`config.mk`:
```
export PLATFORM = ihp-sg13g2
export DESIGN_NAME = binary_searcher_controller
export DESIGN_NICKNAME = d
export VERILOG_FILES = /design/src/rtl/binary_searcher_pkg.sv /design/src/rtl/binary_searcher_wait_counter.sv /design/src/rtl/binary_searcher_controller.sv
export SDC_FILE = /design/constraint.sdc
export NUM_CORES = 1
export LEC_CHECK = 0
export BUFFER_PORTS_ARGS = -buffer_cell sg13g2_buf_2
export CAP_MARGIN = 20
export CORE_AREA = 20 20 83 86
export CTS_BUF_LIST = sg13g2_buf_2
export CTS_CLUSTER_SIZE = 5
export DETAILED_ROUTE_END_ITERATION = 10
export DIE_AREA = 0 0 103 106
export HOLD_SLACK_MARGIN = 0.02
export PLACE_DENSITY = 0.64
export SLEW_MARGIN = 0
export SYNTH_ARGS = -nofsm -noshare
export SYNTH_HDL_FRONTEND = slang
export SYNTH_SLANG_ARGS = --single-unit
```
`constraint.sdc`:
```
create_clock -name clk -period 1.3 [get_ports clk]
set_input_delay 0.325 -clock clk [delete_from_list [all_inputs] [get_ports clk]]
set_output_delay 0.325 -clock clk [all_outputs]
set_load 0.005 [all_outputs]
```
`src/rtl/binary_searcher_pkg.sv`:
```
// Shared types and sizing for the binary searcher controller and datapath.
package binary_searcher_pkg;

  localparam int unsigned ADDR_W = 5;
  localparam int unsigned IDX_W  = 7;
  localparam int unsigned DEPTH  = 32;
  localparam int unsigned DATA_W = 8;
  localparam int unsigned CNT_W  = 3;

  typedef enum logic [2:0] {
    S_IDLE,
    S_INIT,
    S_CHECK,
    S_CALC,
    S_WAIT,
    S_COMPARE,
    S_FOUND,
    S_NOTFOUND
  } state_t;

  // Signed index compare; left/right may legally reach -1 or 32.
  function automatic logic idx_gt(input logic [IDX_W-1:0] a, input logic [IDX_W-1:0] b);
    return $signed(a) > $signed(b);
  endfunction

endpackage

```
`src/rtl/binary_searcher_wait_counter.sv`:
```
// Loadable 3-bit down-counter that paces the RAM read latency.
module binary_searcher_wait_counter
  import binary_searcher_pkg::*;
(
  input  logic             clk,
  input  logic             rst_n,
  input  logic             i_load,
  input  logic [CNT_W-1:0] i_load_val,
  input  logic             i_dec,
  output logic             o_zero_c
);

  logic [CNT_W-1:0] r_count;

  // Load has priority; decrement saturates at zero.
  always_ff @(posedge clk or negedge rst_n) begin
    if (!rst_n) begin
      r_count <= '0;
    end else if (i_load) begin
      r_count <= i_load_val;
    end else if (i_dec && (r_count != '0)) begin
      r_count <= r_count - CNT_W'(1);
    end
  end

  assign o_zero_c = (r_count == '0);

endmodule

```
`src/rtl/binary_searcher_controller.sv`:
```
// Control FSM for the binary-search datapath over a 32x8 sorted RAM.
module binary_searcher_controller
  import binary_searcher_pkg::*;
#(
  parameter int unsigned MEM_LATENCY = 1
) (
  input  logic              clk,
  input  logic              reset,
  input  logic              start,
  input  logic [DATA_W-1:0] currentItem,
  input  logic [DATA_W-1:0] target,
  input  logic [IDX_W-1:0]  left,
  input  logic [IDX_W-1:0]  right,
  output logic              init,
  output logic              calc_m,
  output logic              move_L,
  output logic              move_R,
  output logic              ready,
  output logic              done,
  output logic              found,
  output logic              not_found
);

  localparam logic [CNT_W-1:0] WAIT_LOAD = CNT_W'(MEM_LATENCY - 1);

  state_t r_state;
  state_t w_next_state;
  logic   w_cnt_load;
  logic   w_cnt_dec;
  logic   w_cnt_zero;

  binary_searcher_wait_counter u_wait_counter (
    .clk        (clk),
    .rst_n      (reset),
    .i_load     (w_cnt_load),
    .i_load_val (WAIT_LOAD),
    .i_dec      (w_cnt_dec),
    .o_zero_c   (w_cnt_zero)
  );

  // Next-state, counter control and the Mealy move strobes.
  always_comb begin
    w_next_state = r_state;
    w_cnt_load   = 1'b0;
    w_cnt_dec    = 1'b0;
    move_L       = 1'b0;
    move_R       = 1'b0;
    case (r_state)
      S_IDLE:    if (start) w_next_state = S_INIT;
      S_INIT:    w_next_state = S_CHECK;
      S_CHECK:   w_next_state = idx_gt(left, right) ? S_NOTFOUND : S_CALC;
      S_CALC: begin
        w_cnt_load   = 1'b1;
        w_next_state = S_WAIT;
      end
      S_WAIT: begin
        if (w_cnt_zero) w_next_state = S_COMPARE;
        else            w_cnt_dec    = 1'b1;
      end
      S_COMPARE: begin
        if (currentItem == target) begin
          w_next_state = S_FOUND;
        end else if (currentItem < target) begin
          move_L       = 1'b1;
          w_next_state = S_CHECK;
        end else begin
          move_R       = 1'b1;
          w_next_state = S_CHECK;
        end
      end
      S_FOUND, S_NOTFOUND: if (!start) w_next_state = S_IDLE;
      default:   w_next_state = S_IDLE;
    endcase
  end

  // State register; Moore outputs registered from the next state so they align with it.
  always_ff @(posedge clk or negedge reset) begin
    if (!reset) begin
      r_state   <= S_IDLE;
      ready     <= 1'b1;
      init      <= 1'b0;
      calc_m    <= 1'b0;
      done      <= 1'b0;
      found     <= 1'b0;
      not_found <= 1'b0;
    end else begin
      r_state   <= w_next_state;
      ready     <= (w_next_state == S_IDLE);
      init      <= (w_next_state == S_INIT);
      calc_m    <= (w_next_state == S_CALC);
      done      <= (w_next_state == S_FOUND) || (w_next_state == S_NOTFOUND);
      found     <= (w_next_state == S_FOUND);
      not_found <= (w_next_state == S_NOTFOUND);
    end
  end

endmodule

```
==> metrics.csv, run 1 <==
stage,metric,value,unit
sta,Final Hold Fails,0,
route,routed wl Metal4,216,um
layout,post-layout util,58.1,%
synthesis,synthesis warning total,1,
worst_setup_path,Reg2Reg Depth,6,
synthesis,cell taking the most area after synthesis,dfrbpq_1,
worst_setup_path,CP max-delay cell,a221oi_1,
synthesis,Yosys cell types,24,
grt,largest net degree at the start of global routing,9,
worst_setup_path,Worst Path Required,0.98,ns
floorplan,chip height,106,um
cts,CTS H-tree lvls,1,
sta,RSZ-0062 raised after global routing,true,
pwr,Peak VDD IR,2700,uV
sta,clock skew,0.00522,ns
pwr,total power,1.29,mW
floorplan,Ports,41,
worst_setup_path,crit path cell chain,buf_16 > nand2b_1 > a21o_1 > nand3_1 > a221oi_1 > and3_1 > buf_2,
route,Total Wirelength,3590,um
synthesis,ys flop type,dfrbpq_1,
worst_setup_path,Setup crit start kind,input port,
layout,diode count,0,
hold_path,Hold Path Sink,u_wait_counter.r_count[2]$_DFFE_PN0P_,
sta,fmax,693,MHz
placement,Final GP Congestion,0.547,
run_status,status,finished with violations,
floorplan,Die Area,10900,um^2
cts,clock tree buffer depth,2,
synthesis,sequential-to-total area share from yosys stat,38.5,%
sta,total negative slack,-0.254,ns
sta,worst slew pin tran,0.267,ns
route,Via-to-Cell Ratio,5.47,
cts,hold_buf cts,0,
layout,NumNets Final,206,
synthesis,#FFs+latches synth,12,
route,DRT Pass-1 Iters,4,
worst_setup_path,flop-to-flop setup slack,0.24,ns
sta,"Slew Viols, Final",0,
cts,CTS Root Cell,buf_2,
synthesis,Syn Area/Cell,13.6,um^2
pwr,leakage,112,nW
synthesis,Commonest cells post-synth,"13 x inv_1, 13 x nand2b_1, 12 x dfrbpq_1, 12 x o21ai_1, 10 x a21oi_1",
synthesis,largest cells by area after synthesis,"dfrbpq_1 39%, nand2b_1 7.7%, o21ai_1 7.1%, a21oi_1 5.9%, xnor2_1 4.8%",
cts,CTS tree,done,
grt,vias in the first global route,915,
grt,initial antenna violation count,0,
grt,global-route wire length before repair,5540,um
grt,Global Route Usage Sum,4.69,%
worst_setup_path,kind of critical path,input port to output port,
worst_setup_path,CP max stage delay,0.22,ns
placement,placed cell area,1980,um^2
floorplan,Die Width,103,um
worst_setup_path,Worst Path Arrival,1.12,ns
sta,post-route setup slack,-0.143,ns
sta,min cycle time layout,1.44,ns
cts,Clock Pin Slew Worst Setup and Hold Paths,0.06,ns
synthesis,post-synth top area share,38.5,%
hold_path,worst hold path depth,2,
layout,share of layout cells above drive strength 1,26.9,%
placement,IO buf count,40,
route,Metal3 WL post-DR,1450,um
worst_setup_path,RR Startpoint,r_state[0]$_DFF_PN0_,
flow_run,max_cap viols,0,
placement,Post-DP HPWL,3000,um
sta,max-fanout violation count,0,
route,Routed Metal2 length,1930,um
worst_setup_path,Crit Path Max Fanout,2,
route,vias after detailed routing,935,
grt,"Remaining Overflow, GRT",0,
cts,CTS Buf Count,3,
pwr,power per cell area,589,nW/um^2
worst_setup_path,reg2reg end,done$_DFF_PN0_,
floorplan,site row count,16,
worst_setup_path,kind of end point of the critical path,output port,
sta,final worst path period share,111,%
route,# DRC,0,
run_status,failing checks,setup timing,
cts,Clock Latency Late Sink,0.16,ns
sta,# setup viols final,2,
route,antenna-violating nets left,0,
route,DR top layer,Metal4,
cts,Sink Count,12,
layout,area delta synth->final,43.6,%
floorplan,Initial Utilization,40.4,%
route,DR iter-0 viols,51,
synthesis,"Cell Area, Synth",1530,um^2
hold_path,Worst Hold Class,register to register,
route,WL per Instance,21.0,um
synthesis,Synth Net Count,145,
sta,Max-slew headroom,89.4,%
synthesis,synthesized instance count,112,
floorplan,CORE AREA,3770,um^2
floorplan,n_taps,0,
hold_path,start point of the worst min-delay path,u_wait_counter.r_count[2]$_DFFE_PN0P_,
layout,Finished Cell Area,2190,um^2
==> area by class of cell <==
cell class	count	area, um^2
Fill cell	225	1580
Multi-Input combinational cell	86	871
Timing Repair Buffer	57	635
Sequential cell	12	588
Inverter	13	70.8
Clock buffer	3	27.2
==> layout by cell type (no fill, tap or decap), drive strengths merged, types with 2 or more instances in the layout <==
master,netlist,final
o21ai,12,12
a22oi,3,3
inv,13,13
nor2,5,5
dfrbpq,12,12
a21oi,10,10
nor4,3,3
buf,1,60
nand2b,13,13
xnor2,5,5
and3,2,2
nand4,3,3
a21o,2,2
nor2b,6,6
xor2,2,2
nand2,8,8
a221oi,3,3
nand3,3,3
==> report_power, final <==
group | total, mW | switching, mW | internal, mW
clock network | 0.110 | 0.0639 | 0.0460
logic | 0.480 | 0.252 | 0.229
registers | 0.701 | 0.0564 | 0.645
==> worst max-delay path by stage <==
stage | slack (ns) | start | end | cells after the start
detailed placement | -0.13 | currentItem[7] | move_R | 7
finish | -0.14 | target[4] | move_L | 7
global route | -0.20 | target[4] | move_L | 7
global placement | -0.11 | currentItem[7] | move_R | 7
CTS | -0.08 | target[4] | move_L | 7
floorplan | 0.1 | target[4] | move_L | 5
==> metal layers <==
metal,vias up,global-route usage [%]
Metal5,-,0
Metal1,516,-
Metal3,33,6.71
Metal4,0,0.138
Metal2,386,12.9
==> metrics by stage <==
| stage | hold WS [ns] | std cells | setup WS [ns] |
|---|---|---|---|
| 3_3_place_gp | 0.299 | 165 | -0.106 |
| 3_5_place_dp | 0.300 | 165 | -0.131 |
| 5_1_grt | 0.349 | 171 | -0.200 |
| 4_1_cts | 0.318 | 169 | -0.0753 |
| 6_report | 0.317 | 171 | -0.143 |
| 2_1_floorplan | 0.275 | 112 | 0.0996 |
==> worst max-delay path, delay by kind of cell <==
family,cells,cell delay (ns)
AO/OA/AOI/OAI,2,0.34
AND/OR/NAND/NOR,3,0.33
buffers and inverters,2,0.13
==> kinds of logic (layout without fill, tap and decap cells) <==
group | Yosys count | count (layout) | share of synthesized area [%]
DFF | 12 | 12 | 38.5
xor gates and xnor gates | 7 | 7 | 6.66
buffers and inverters | 14 | 73 | 5.11
AOI/OAI and AO/OA | 30 | 30 | 19.7
muxes | 1 | 1 | 1.19
and+or+nand+nor | 48 | 48 | 28.8
==> state kept, by name, indices dropped and copies added (netlist names) <==
register / cells
found: 1
ready: 1
done: 1
u_wait_counter.r_count: 3
init: 1
not_found: 1
r_state: 3
calc_m: 1
==> timing repair <==
item	4_1_cts	5_1_grt
pin swaps	8	8
setup endpoints to repair	2	2
resized for setup	4	7
setup buffers	1	2
Power figures use the tool's default switching activity.
==> run 2: changes to the inputs <==
==> constraint.sdc (replaced) <==
create_clock -name clk -period 1.3 [get_ports clk]
set_input_delay 0.065 -clock clk [delete_from_list [all_inputs] [get_ports clk]]
set_output_delay 0.065 -clock clk [all_outputs]
set_load 0.005 [all_outputs]
==> run 2 against run 1 <==
Effect of this change:
- the flow now finishes without violations
- fmax up 37%
- final cell count shrank 8.8%
- setup slack better by 0.39 ns
- critical path depth is 2 lower
- core utilization decreased by 7.1 points
- die area is the same
- wire length is 6.8% lower
- first-iteration DRC count is 14% lower
- via count fell by 11%
- clock skew decreased by 0.0037 ns
- total power down 2.3%
- register-to-register slack better by 0.02 ns
==> metrics.csv, run 2 (synthesis results as in run 1) <==
stage,metric,value,unit
run_status,status,"complete, no violations",
sta,fmax,948,MHz
cts,CTS tree,done,
cts,post-CTS setup buffer count,0,
pwr,Peak VDD IR,2270,uV
floorplan,Initial Utilization,40.4,%
grt,vias in the first global route,851,
placement,IO buf count,40,
route,Routed Metal2 length,1890,um
sta,final worst path period share,81.1,%
sta,# setup viols final,0,
worst_setup_path,Worst Setup EP,move_R,
layout,area delta synth->final,26.0,%
sta,worst slew pin tran,0.270,ns
pwr,clock share of power,8.9,%
sta,Max-slew headroom,89.2,%
pwr,Internal,891,uW
route,WL per Instance,21.4,um
sta,Hold Slack,0.107,ns
sta,total negative slack,0,ns
floorplan,Ports,41,
worst_setup_path,Reg2Reg Depth,5,
grt,Global Route Usage Sum,4.30,%
layout,diode count,0,
route,antenna-violating nets left,0,
floorplan,n_taps,0,
worst_setup_path,flop-to-flop setup slack,0.26,ns
grt,largest net degree at the start of global routing,9,
sta,min cycle time layout,1.05,ns
worst_setup_path,Worst Path Required,1.24,ns
floorplan,chip height,106,um
pwr,Switching Share,29.3,%
layout,Largest regs,"r_state x3, u_wait_counter.r_count x3",
cts,Post-CTS Resized,0,
worst_setup_path,reg2reg end,found$_DFF_PN0_,
sta,RSZ-0062 raised after global routing,false,
layout,NumNets Final,191,
worst_setup_path,RR Startpoint,r_state[0]$_DFF_PN0_,
floorplan,CORE AREA,3770,um^2
sta,max-fanout violation count,0,
worst_setup_path,Worst Path Arrival,0.99,ns
sta,clock skew,0.00151,ns
layout,area of the multi-input gates,860,um^2
hold_path,Worst Hold Class,input port to async pin,
route,routed wl Metal4,50,um
pwr,power per cell area,656,nW/um^2
worst_setup_path,kind of critical path,register to output port,
layout,"most common cell after layout, fill and taps aside",buf_2,
cts,CTS H-tree lvls,1,
cts,CTS Root Cell,buf_2,
route,# DRC,0,
sta,"Slew Viols, Final",0,
cts,hold_buf cts,0,
cts,Sink Count,12,
worst_setup_path,kind of end point of the critical path,output port,
pwr,total power,1.26,mW
flow_run,max_cap viols,0,
layout,number of fill cells,235,
route,Metal3 WL post-DR,1400,um
layout,share of layout cells above drive strength 1,27.6,%
worst_setup_path,Setup crit start kind,register,
cts,Clock Latency Late Sink,0.16,ns
layout,sequential cell area,588,um^2
cts,CTS Buf Count,3,
cts,clock tree buffer depth,2,
worst_setup_path,Crit Path Max Fanout,7,
floorplan,Die Width,103,um
placement,Post-DP HPWL,2960,um
grt,initial antenna violation count,0,
route,Total Wirelength,3350,um
grt,"Remaining Overflow, GRT",0,
pwr,NetSw,370,uW
route,DRT Pass-1 Iters,4,
route,DR iter-0 viols,44,
floorplan,site row count,16,
worst_setup_path,Crit. Startpoint,r_state[1]$_DFF_PN0_,
placement,Final GP Congestion,0.548,
cts,Clock Pin Slew Worst Setup and Hold Paths,0.06,ns
floorplan,Die Area,10900,um^2
layout,post-layout util,51.0,%
pwr,Combinational Power Share,36.1,%
pwr,Flop pwr share,55.1,%
route,vias after detailed routing,832,
sta,Final Hold Fails,0,
route,Via-to-Cell Ratio,5.33,
pwr,leakage,122,nW
layout,most frequent cells in the layout,"43 x buf_2, 13 x inv_1, 13 x nand2b_1",
grt,global-route wire length before repair,5100,um
-- run 2: per-stage QoR --
stage	cells	setup WS [ns]	cell area [um^2]
2_1_floorplan	112	0.420	1530
3_3_place_gp	153	0.235	1900
3_5_place_dp	153	0.184	1900
4_1_cts	156	0.236	1920
5_1_grt	156	0.134	1920
6_report	156	0.246	1920
-- run 2: routing by layer --
metal   vias to the layer above  part of all wire, %  GRT usage, %
Metal1                      485                    -             -
Metal2                      335                   57          11.8
Metal3                       12                   42          6.22
Metal4                        0                  1.5             0
Metal5                        -                    0             0
-- run 2: layout make-up --
type                       count  share of cell area (%)
clock buffer                   3                    1.42
inverter                      13                    3.68
multi-input combinational     86                    44.7
sequential                    12                    30.6
timing repair buffer          42                    19.6
-- run 2: worst min path at each step --
stage | start | end | slack [ns] | cells past startpoint
final | reset | u_wait_counter.r_count[0]$_DFFE_PN0P_ | 0.11 | 1
after floorplan | reset | calc_m$_DFF_PN0_ | 0.16 | 0
after CTS | reset | u_wait_counter.r_count[0]$_DFFE_PN0P_ | 0.10 | 1
after global routing | reset | u_wait_counter.r_count[0]$_DFFE_PN0P_ | 0.1 | 1
after detailed placement | reset | u_wait_counter.r_count[0]$_DFFE_PN0P_ | 0.28 | 1
after global placement | reset | u_wait_counter.r_count[0]$_DFFE_PN0P_ | 0.28 | 1
-- run 2: power groups by stage --
stage	clock network, mW	registers (mW)	logic (mW)
6_report	0.112	0.695	0.455
5_1_grt	0.131	0.703	0.511
4_1_cts	0.118	0.695	0.460
3_5_place_dp	0	0.705	0.457
3_3_place_gp	0	0.704	0.449
2_1_floorplan	0	0.691	0.301
-- run 2: worst max-delay path, cell delays in order (launching register included) --
cell      delay (ns)
dfrbpq_1        0.22
buf_1           0.15
nor3_1          0.20
nand2b_1        0.10
a21oi_1         0.07
buf_2           0.09
==> run 3: changes to the inputs <==
ABC_AREA = 1   (was default)
clock period = 1 ns   (was 1.3 ns; I/O delays follow)
==> run 3 against run 2 <==
Effect of this change:
- first-iteration DRC count is 2.3% higher
- core utilization is 0.82 points higher
- sequential power is 31% higher
- clock skew is 0.0018 ns higher
- non-clock buffer count is 1 higher
- synthesized area is 0.83% higher
- design area is 1.6% higher
- sequential share of layout area is 0.30 points lower
- hold slack worse by 0.035 ns
- die area stayed put
- via count is 0.84% lower
- sequential cell count stayed put
==> metrics.csv, run 3 <==
stage,metric,value,unit
run_status,status,"complete, no violations",
layout,post-layout util,51.8,%
worst_setup_path,Crit. Startpoint,r_state[2]$_DFF_PN0_,
synthesis,post-synthesis simple-gate area fraction,38.4,%
synthesis,complex-gate fraction of the synthesized area,11.2,%
hold_path,Worst Hold Class,input port to register,
placement,IO buf count,40,
layout,Finished Cell Area,1950,um^2
sta,Max-slew headroom,91.2,%
synthesis,combinational family with the most area after synthesis,simple AND/OR/NAND/NOR gates,
sta,# setup viols final,0,
sta,Final Hold Fails,0,
route,Routed Metal2 length,1900,um
route,DRT Pass-1 Iters,4,
route,DR iter-0 viols,45,
pwr,leakage,121,nW
synthesis,xor-xnor portion of the synthesized cell area,0.944,%
sta,clock skew,0.00327,ns
grt,Global Route Usage Sum,4.23,%
flow_run,max_cap viols,0,
floorplan,chip height,106,um
worst_setup_path,kind of end point of the critical path,register,
layout,most frequent cells in the layout,"43 x buf_2, 23 x inv_1, 15 x nor2_1",
cts,CTS tree,done,
route,Metal3 WL post-DR,1160,um
sta,worst slew pin tran,0.222,ns
placement,Post-DP HPWL,2780,um
synthesis,Commonest cells post-synth,"23 x inv_1, 15 x nor2_1, 12 x dfrbpq_1, 12 x nand2_1, 9 x nand2_2",
cts,CTS Buf Count,3,
worst_setup_path,Setup crit start kind,register,
hold_path,start point of the worst min-delay path,start,
route,vias after detailed routing,825,
grt,initial antenna violation count,0,
worst_setup_path,Crit Path Max Fanout,5,
synthesis,sequential-to-total area share from yosys stat,38.2,%
layout,Largest regs,"r_state x3, u_wait_counter.r_count x3",
layout,number of fill cells,231,
worst_setup_path,reg2reg end,done$_DFF_PN0_,
synthesis,most frequent cell after synthesis,inv_1,
synthesis,synthesized instance count,121,
route,routed wl Metal4,56,um
cts,Sink Count,12,
cts,Clock Latency Late Sink,0.16,ns
synthesis,largest cells by area after synthesis,"dfrbpq_1 38%, inv_1 8.1%, nor3_2 7.4%, nor2_1 7.1%, nand2_2 6.4%",
worst_setup_path,Worst Setup EP,done$_DFF_PN0_,
synthesis,#FFs+latches synth,12,
worst_setup_path,Worst Path Arrival,0.98,ns
placement,Final GP Congestion,0.568,
grt,largest net degree at the start of global routing,9,
cts,CTS H-tree lvls,1,
cts,CTS Root Cell,buf_2,
synthesis,ys flop type,dfrbpq_1,
synthesis,post-synth top area share,38.2,%
worst_setup_path,flop-to-flop setup slack,0.08,ns
layout,share of layout cells above drive strength 1,40.7,%
route,WL per Instance,18.6,um
floorplan,site row count,16,
cts,clock tree buffer depth,2,
route,# DRC,0,
sta,max-fanout violation count,0,
layout,"most common cell after layout, fill and taps aside",buf_2,
pwr,Peak VDD IR,9920,uV
floorplan,n_taps,0,
route,Total Wirelength,3110,um
placement,placed cell count,163,
route,Via-to-Cell Ratio,4.94,
sta,fmax,1090,MHz
layout,NumNets Final,202,
floorplan,Initial Utilization,40.8,%
synthesis,Yosys cell types,20,
sta,"Slew Viols, Final",0,
pwr,power per cell area,840,nW/um^2
synthesis,synthesis warning total,1,
sta,min cycle time layout,0.918,ns
worst_setup_path,Reg2Reg Depth,7,
synthesis,Syn Area/Cell,12.7,um^2
synthesis,Synth Net Count,154,
worst_setup_path,RR Startpoint,r_state[2]$_DFF_PN0_,
sta,Hold Slack,0.0726,ns
synthesis,"Cell Area, Synth",1540,um^2
worst_setup_path,kind of critical path,register to register,
placement,placed cell area,1920,um^2
layout,area delta synth->final,27.0,%
layout,diode count,0,
sta,total negative slack,0,ns
grt,vias in the first global route,814,
floorplan,CORE AREA,3770,um^2
floorplan,Die Width,103,um
floorplan,Ports,41,
floorplan,Die Area,10900,um^2
sta,final worst path period share,91.8,%
grt,"Remaining Overflow, GRT",0,
synthesis,cell taking the most area after synthesis,dfrbpq_1,
cts,Clock Pin Slew Worst Setup and Hold Paths,0.07,ns
layout,"non-filler cells, final",167,
route,antenna-violating nets left,0,
synthesis,multiplexer area fraction after synthesis,0,%
grt,global-route wire length before repair,5090,um
worst_setup_path,Worst Path Required,1.06,ns
## run 3: cell count changes in the layout (fill, tap and decap cells not counted), moves of 3 or more
| cell | previous run | this run |
|---|---|---|
| o21ai_1 | 12 | 7 |
| nor2_1 | 5 | 15 |
| nor3_2 | 0 | 7 |
| nand2b_1 | 13 | 5 |
| nor2b_1 | 6 | 3 |
| inv_1 | 13 | 23 |
| a21oi_1 | 10 | 6 |
| nand2_2 | 0 | 9 |
| nor3_1 | 1 | 5 |
| a221oi_1 | 3 | 0 |
| xnor2_1 | 5 | 0 |
| nand2_1 | 8 | 12 |
| inv_4 | 0 | 3 |
## run 3: cell type report
type,instances,area (um^2),share of cell area (%)
clock buffer,3,27.2,1.39
inverter,28,172,8.82
multi-input combinational,81,778,39.8
sequential,12,591,30.3
timing repair buffer,43,385,19.7
## run 3: routing by layer
metal | vias to the layer above | track usage [%] | part of all wire (%)
Metal5 | - | 0 | 0
Metal4 | 0 | 0 | 1.8
Metal1 | 479 | - | -
Metal3 | 10 | 5.60 | 37
Metal2 | 336 | 12.4 | 61
## run 3: how the worst min path moves through the flow
stage,cells past startpoint,to,slack [ns]
floorplan,0,calc_m$_DFF_PN0_,0.15
global placement,3,init$_DFF_PN0_,0.25
detailed placement,3,init$_DFF_PN0_,0.25
CTS,3,init$_DFF_PN0_,0.07
global route,1,init$_DFF_PN0_,0.08
finish,3,init$_DFF_PN0_,0.07
## run 3: logic make-up after synthesis
family / count (synthesis)
AO/OA/AOI/OAI: 18
AND/OR/NAND/NOR: 62
flip-flops: 12
buffers and inverters: 28
XOR/XNOR: 1
## run 3: what timing repair did
action	4_1_cts	5_1_grt
setup buffers	0	1
resized for setup	0	2
hold buffers	0	0
endpoints found under the setup margin	0	4
## run 3: through the flow
step	setup slack, ns	power [mW]
final	0.0825	1.64
after global routing	-0.00263	1.74
after CTS	0.0407	1.64
after detailed placement	0.0919	1.49
after global placement	0.123	1.47
after floorplan	0.141	1.29
## run 3: power breakdown
part / total, mW / internal, mW / switching [mW]
Sequential: 0.913 / 0.850 / 0.0626
Combinational: 0.576 / 0.264 / 0.312
Clock: 0.153 / 0.0601 / 0.0927
Total: 1.64 / 1.17 / 0.468
## run 3: worst max-delay path, cell delays in order, from the launching register on
cell and delay [ns]:
dfrbpq_2 0.22, inv_1 0.08, nor3_2 0.06, nor3_1 0.13, nor2b_2 0.16, nand2_2 0.08, nand2_2 0.05, inv_1 0.03
